`src/rtl/counter_mux_sel_ctrl_pkg.sv`:
```
// Shared types and constants for the counter mux select controller.
// Holds the sequencer state encoding, the default channel count and the counter sizing helper.
package counter_mux_sel_ctrl_pkg;

  localparam int COUNTER_NUM_DEF = 4;

  typedef enum logic [1:0] {
    ST_IDLE   = 2'd0,
    ST_DRAIN  = 2'd1,
    ST_SETTLE = 2'd2
  } state_t;

  // Width of the shared drain/settle counter. It only ever holds (cycles - 1), and is never narrower than one bit.
  function automatic int cnt_width(input int drain_cyc, input int settle_cyc);
    int m;
    m = (drain_cyc > settle_cyc) ? drain_cyc : settle_cyc;
    return (m <= 1) ? 1 : $clog2(m);
  endfunction

endpackage

```
`src/rtl/counter_mux_sel_ctrl_rr_arbiter.sv`:
```
// Combinational round-robin arbiter: grants the first requester strictly after the one-hot pointer,
// wrapping around to bit 0. The pointer register itself lives in the controller.
module counter_rr_arbiter
  import counter_mux_sel_ctrl_pkg::*;
#(
  parameter int N = COUNTER_NUM_DEF
) (
  input  logic [N-1:0] req,
  input  logic [N-1:0] ptr,
  output logic [N-1:0] grant,
  output logic         valid
);

  logic [N-1:0] above_mask;
  logic [N-1:0] req_hi;

  // Bits strictly above the pointer. If the pointer is at the top bit, the mask is empty and arbitration wraps.
  assign above_mask = ~((ptr << 1) - N'(1));
  assign req_hi     = req & above_mask;

  // x & -x isolates the lowest set bit.
  always_comb begin
    if (|req_hi) begin
      grant = req_hi & (~req_hi + N'(1));
    end else begin
      grant = req & (~req + N'(1));
    end
  end

  assign valid = |req;

endmodule

```
`src/rtl/counter_mux_sel_ctrl.sv`:
```
// Glitch-safe select sequencer for the per-channel counter data mux. One shared sequencer runs
// gate -> drain -> flip select -> settle -> re-enable -> ack for round-robin granted channels.
module counter_mux_sel_ctrl
  import counter_mux_sel_ctrl_pkg::*;
#(
  parameter int                     COUNTER_NUM = COUNTER_NUM_DEF,
  parameter int                     DRAIN_CYC   = 4,
  parameter int                     SETTLE_CYC  = 4,
  parameter logic [COUNTER_NUM-1:0] SEL_RST     = '0
) (
  input  logic                   i_clk,
  input  logic                   i_rstn,
  input  logic [COUNTER_NUM-1:0] i_sel_req,
  input  logic [COUNTER_NUM-1:0] i_sel_target,
  output logic [COUNTER_NUM-1:0] o_mux_sel,
  output logic [COUNTER_NUM-1:0] o_chan_en,
  output logic [COUNTER_NUM-1:0] o_sel_ack,
  output logic                   o_busy
);

  localparam int                     CNT_W       = cnt_width(DRAIN_CYC, SETTLE_CYC);
  localparam logic [CNT_W-1:0]       DRAIN_LOAD  = CNT_W'(DRAIN_CYC - 1);
  localparam logic [CNT_W-1:0]       SETTLE_LOAD = CNT_W'(SETTLE_CYC - 1);
  localparam logic [COUNTER_NUM-1:0] PTR_RST     = COUNTER_NUM'(1) << (COUNTER_NUM - 1);

  state_t                 state, state_nxt;
  logic [CNT_W-1:0]       cnt, cnt_nxt;
  logic [COUNTER_NUM-1:0] ptr;
  logic [COUNTER_NUM-1:0] gnt;
  logic                   tgt;

  logic [COUNTER_NUM-1:0] arb_grant;
  logic                   arb_valid;
  logic                   arb_tgt;
  logic                   arb_cur_sel;

  logic                   take;
  logic                   skip;
  logic                   flip;
  logic                   finish;

  counter_rr_arbiter #(
    .N (COUNTER_NUM)
  ) u_arb (
    .req   (i_sel_req),
    .ptr   (ptr),
    .grant (arb_grant),
    .valid (arb_valid)
  );

  // Target and current select of the channel the arbiter would grant this cycle.
  assign arb_tgt     = |(i_sel_target & arb_grant);
  assign arb_cur_sel = |(o_mux_sel & arb_grant);

  always_comb begin
    state_nxt = state;
    cnt_nxt   = cnt;
    take      = 1'b0;
    skip      = 1'b0;
    flip      = 1'b0;
    finish    = 1'b0;
    case (state)
      ST_IDLE: begin
        if (arb_valid) begin
          take = 1'b1;
          if (arb_tgt == arb_cur_sel) begin
            skip = 1'b1;
          end else begin
            state_nxt = ST_DRAIN;
            cnt_nxt   = DRAIN_LOAD;
          end
        end
      end
      ST_DRAIN: begin
        if (cnt == '0) begin
          flip      = 1'b1;
          state_nxt = ST_SETTLE;
          cnt_nxt   = SETTLE_LOAD;
        end else begin
          cnt_nxt = cnt - CNT_W'(1);
        end
      end
      ST_SETTLE: begin
        if (cnt == '0) begin
          finish    = 1'b1;
          state_nxt = ST_IDLE;
        end else begin
          cnt_nxt = cnt - CNT_W'(1);
        end
      end
      default: begin
        state_nxt = ST_IDLE;
        cnt_nxt   = '0;
      end
    endcase
  end

  always_ff @(posedge i_clk or negedge i_rstn) begin
    if (!i_rstn) begin
      state <= ST_IDLE;
      cnt   <= '0;
    end else begin
      state <= state_nxt;
      cnt   <= cnt_nxt;
    end
  end

  // Grant bookkeeping and per-channel outputs. Only the granted channel's bits ever change.
  always_ff @(posedge i_clk or negedge i_rstn) begin
    if (!i_rstn) begin
      ptr       <= PTR_RST;
      gnt       <= '0;
      tgt       <= 1'b0;
      o_mux_sel <= SEL_RST;
      o_chan_en <= '1;
      o_sel_ack <= '0;
    end else begin
      o_sel_ack <= '0;
      if (take) begin
        ptr <= arb_grant;
        gnt <= arb_grant;
        tgt <= arb_tgt;
        if (skip) begin
          o_sel_ack <= arb_grant;
        end else begin
          o_chan_en <= o_chan_en & ~arb_grant;
        end
      end
      if (flip) begin
        o_mux_sel <= (o_mux_sel & ~gnt) | (tgt ? gnt : '0);
      end
      if (finish) begin
        o_chan_en <= o_chan_en | gnt;
        o_sel_ack <= gnt;
      end
    end
  end

  assign o_busy = (state != ST_IDLE);

endmodule

```
`config.mk`:
```
export PLATFORM = asap7
export DESIGN_NAME = counter_mux_sel_ctrl
export DESIGN_NICKNAME = d
export VERILOG_FILES = /design/src/rtl/counter_mux_sel_ctrl_pkg.sv /design/src/rtl/counter_mux_sel_ctrl_rr_arbiter.sv /design/src/rtl/counter_mux_sel_ctrl.sv
export SDC_FILE = /design/constraint.sdc
export NUM_CORES = 1
export LEC_CHECK = 0
export BUFFER_PORTS_ARGS = -buffer_cell BUFx2_ASAP7_75t_R
export CAP_MARGIN = 0
export CORE_ASPECT_RATIO = 2
export CORE_MARGIN = 1
export CORE_UTILIZATION = 35
export CORNER = TC
export DETAILED_ROUTE_END_ITERATION = 8
export SLEW_MARGIN = 20
export SYNTH_ARGS = -nofsm -noshare
export SYNTH_HDL_FRONTEND = slang
export SYNTH_SLANG_ARGS = --single-unit
```
`constraint.sdc`:
```
# times in ps, capacitances in fF
create_clock -name i_clk -period 320 [get_ports i_clk]
set_input_delay 32 -clock i_clk [delete_from_list [all_inputs] [get_ports i_clk]]
set_output_delay 32 -clock i_clk [all_outputs]
set_load 0.5 [all_outputs]
```
==> metrics.md <==
| Metric | Value |
|---|---|
| Status | complete, but fails checks |
| Failing checks | negative setup slack |
| Die area | 94.00 µm² |
| IO Port Bufs | 22 |
| Final Hold Violating Endpoints | 0 |
| Power Dens Cells | about 20000 nW/µm² |
| CTS buffer count | 3 |
| Post-route ant nets | 0 |
| Synth unique cells | 36 |
| Layout area overhead | 32.88% |
| Worst slew pin tran | 97.95 ps |
| Crit end category | flop |
| Setup violators final | 11 |
| Slew Viols, Final | 0 |
| Clock slew at reported path FFs | 38 ps |
| P_int | between 0.0003 and 0.0004 W |
| Slowest stage cell, crit path | DFFASRHQNx1 |
| Worst Setup Slack, final | -12.63 ps |
| Tot Pwr | 0.0005388 W |
| Cells on worst reg2reg path | 8 |
| Synth top area share | 39.37% |
| I/O pin cnt | 23 |
| TritonCTS clock tree | done |
| CP cell instances | BUFx6f, BUFx3, OA211x2, AO32x1, AO221x1, OA211x2, OR4x1, OA211x2 |
| Syn Area/Cell | 0.1366 µm² |
| Most frequent CP cell | OA211x2 |
| Drt total wl | 491 µm |
| Bufs on Longest Clock Path | 2 |
| Clk pwr share | under 10% |
| Post-route cell area | 26.87 µm² |
| GRT overflow | 0 |
| Vias in the first global route | around 1600 |
| Place WS | -11.28 ps |
| Most common cell after layout, fill and taps aside | BUFx2 |
| Post-Layout Cell Count | 288 |
| HPWL after DPL | 393.7 µm |
| Largest cells by area after synthesis | DFFASRHQNx1 39%, OA211x2 5.2%, INVx1 5.0% |
| Row Count | 39 |
| Leak | 18.79 nW |
| Ys Warns | 1 |
| Max_slew headroom | 69.39% |
| Sequential share of power | 25.2% |
| DRT iter0 DRCs | 27 |
| Pre-antenna DRT Iters | 3 |
| H-tree depth | 1 |
| Final min period | 332.6 ps |
| WP data arrival | between 300 and 400 ps |
| Peak supply drop | 7519 µV |
| Post-DP Area | 25.91 µm² |
| Max Freq | 3006 MHz |
| Post-synthesis register bit count | 21 |
| Final nets | around 220 |
| First-pass GRT wire length | ~760 µm |
| Pin count of the biggest net entering global routing | 22 |
| Largest stage delay, worst path | 65 ps |
| Syn Inst Count | 148 |
| Power share of the combinational group | 66.1% |
| DRC viols | 0 |
| Hold_ws | 2.817 ps |
| Vias per cell | approximately 5.7 |
| Fraction of layout cells with a size suffix above 1 | 38.57% |
| WS Path Type | reg -> reg |
| CTS root buf | BUFx2 |
| Final period utilization | 103.9% |
| Wire per inst | 1.705 µm |
| Total Routing Usage GR | 6.793% |
| Critical path startpoint | ptr[1] |
| Setup Skew | roughly 5.4 ps |
| Cells after DPL | 278 |
| Fill count | about 330 |
| Initial Utilization | between 30% and 40% |
| Post-synth top area cell | DFFASRHQNx1 |
| Core Region | 56.29 µm² |
| Critical Path Source Type | flop |
| GPL Wtd Cong | ~0.5 |
| Worst r2r src | ptr[1] |
| Required @ worst endpoint | approximately 370 ps |
| N_diodes | 0 |
| Routed via count | around 1600 |
| Syn Std Cell Area | about 20 µm² |
| TritonCTS Sinks | 21 |
| Die height | 12.75 µm |
| Post-synthesis sequential area ratio | 39.37% |
| Most frequent cells in the layout | 26 x BUFx2, 23 x INVx1, 21 x DFFASRHQNx1, 21 x TIEHIx1, 17 x BUFx3 |
| Die Width | 7.374 µm |
| MaxCap Viol Count | 0 |
| Switching Power | 0.0002263 W |
| Sw Ratio | roughly 42% |
| RSZ-0062 raised after global routing | yes |
| Crit-path max FO | 6 |
| HP Class | in -> async |
| Worst-skew pair later-pin latency | 50 ps |
[cell families after synthesis]
logic type                 Yosys count  share of synthesized area [%]
DFF                                 21                          39.37
and+or+nand+nor                     45                          21.20
buffers and inverters               32                          9.445
other                                1                         0.2163
AOI/OAI and AO/OA                   46                          27.47
adders and majority gates            1                         0.6489
xor gates and xnor gates             2                          1.658
[flip-flops by register name, indices dropped and copies added (netlist names)]
register and cells:
o_sel_ack 4, o_chan_en 4, state 2, o_mux_sel 4
gnt 2, ptr 2, cnt 2, tgt 1
[through the flow]
step / util [%] / TNS, ps
global placement: 46.02 / -70.62
global route: 47.73 / -163.1
finish: 47.73 / -92.37
detailed placement: 46.02 / -78.35
floorplan: - / -97.01
CTS: 47.42 / -81.33
[timing repair]
action | 4_1_cts | 5_1_grt
gates resized for setup | 1 | 0
endpoints found under the setup margin | 10 | 11
setup buffers | 3 | 2
hold buffers | 1 | 0
hold endpoints to repair | 17 | 0
pin swaps | 3 | 5
[area by class of cell]
| class | count | area, µm² | area share, % |
|---|---|---|---|
| flip-flops and latches | 21 | 7.961 | 29.63 |
| multi-input cells | 94 | 10.31 | 38.36 |
| clock buffers | 4 | 0.4228 | 1.574 |
| well taps | 78 | 2.274 | 8.464 |
| repair buffers | 45 | 3.864 | 14.38 |
| inverters | 25 | 1.123 | 4.178 |
| tie cells | 21 | 0.9185 | 3.418 |
[metal layers]
layer,vias up,routed length [µm],share of wire (%),global-route usage [%]
M3,80,284,58,15.98
M6,0,0,0,0
M4,23,32,6.5,1.386
M1,627,-,-,-
M5,0,23,4.7,3.166
M2,898,150,31,11.85
M7,-,0,0,0
[power groups by stage]
stage	logic, W	clock network, W	registers (W)
after floorplan	0.000247	0	0.000134
after global placement	0.000338	0	0.000138
after detailed placement	0.000338	0	0.000139
after CTS	0.000347	0.0000481	0.000136
after global routing	0.000372	0.0000505	0.000138
final	0.000356	0.0000471	0.000136
[Yosys cell counts (all sizes together)]
| master | count |
|---|---|
| AOI21 | 1 |
| OAI21 | 6 |
| AND2 | 4 |
| MAJ | 1 |
| BUF | 7 |
| OR4 | 6 |
| XNOR2 | 2 |
| NOR2 | 8 |
| NAND2 | 11 |
| INV | 25 |
| AND3 | 4 |
| AO221 | 4 |
| OAI22 | 1 |
| OA211 | 9 |
| OA21 | 6 |
| AO31 | 1 |
| AND4 | 6 |
| AO21 | 9 |
| OR3 | 5 |
| OR2 | 1 |
| DFFASRHQN | 21 |
| AOI221 | 2 |
| TIEHI | 1 |
| AO32 | 6 |
| AOI211 | 1 |
[worst max-delay path, delay by kind of cell (launching register included)]
kind                   cells  cell delay, ps
AOI/OAI and AO/OA          5             181
DFF                        1              65
buffers and inverters      2              47
and+or+nand+nor            1              37
[path summary, 6_finish.rpt]
kind / endpoint / slack [ps]
worst max-delay path: o_chan_en[3] / -13
worst min-delay path: o_mux_sel[3] / 3
worst max register to register: o_chan_en[3] / -13
worst min register to register: gnt[3] / 58
max in group asynchronous: o_chan_en[0] / 260
min in group i_clk: gnt[2] / 35
Power figures use the tool's default switching activity.
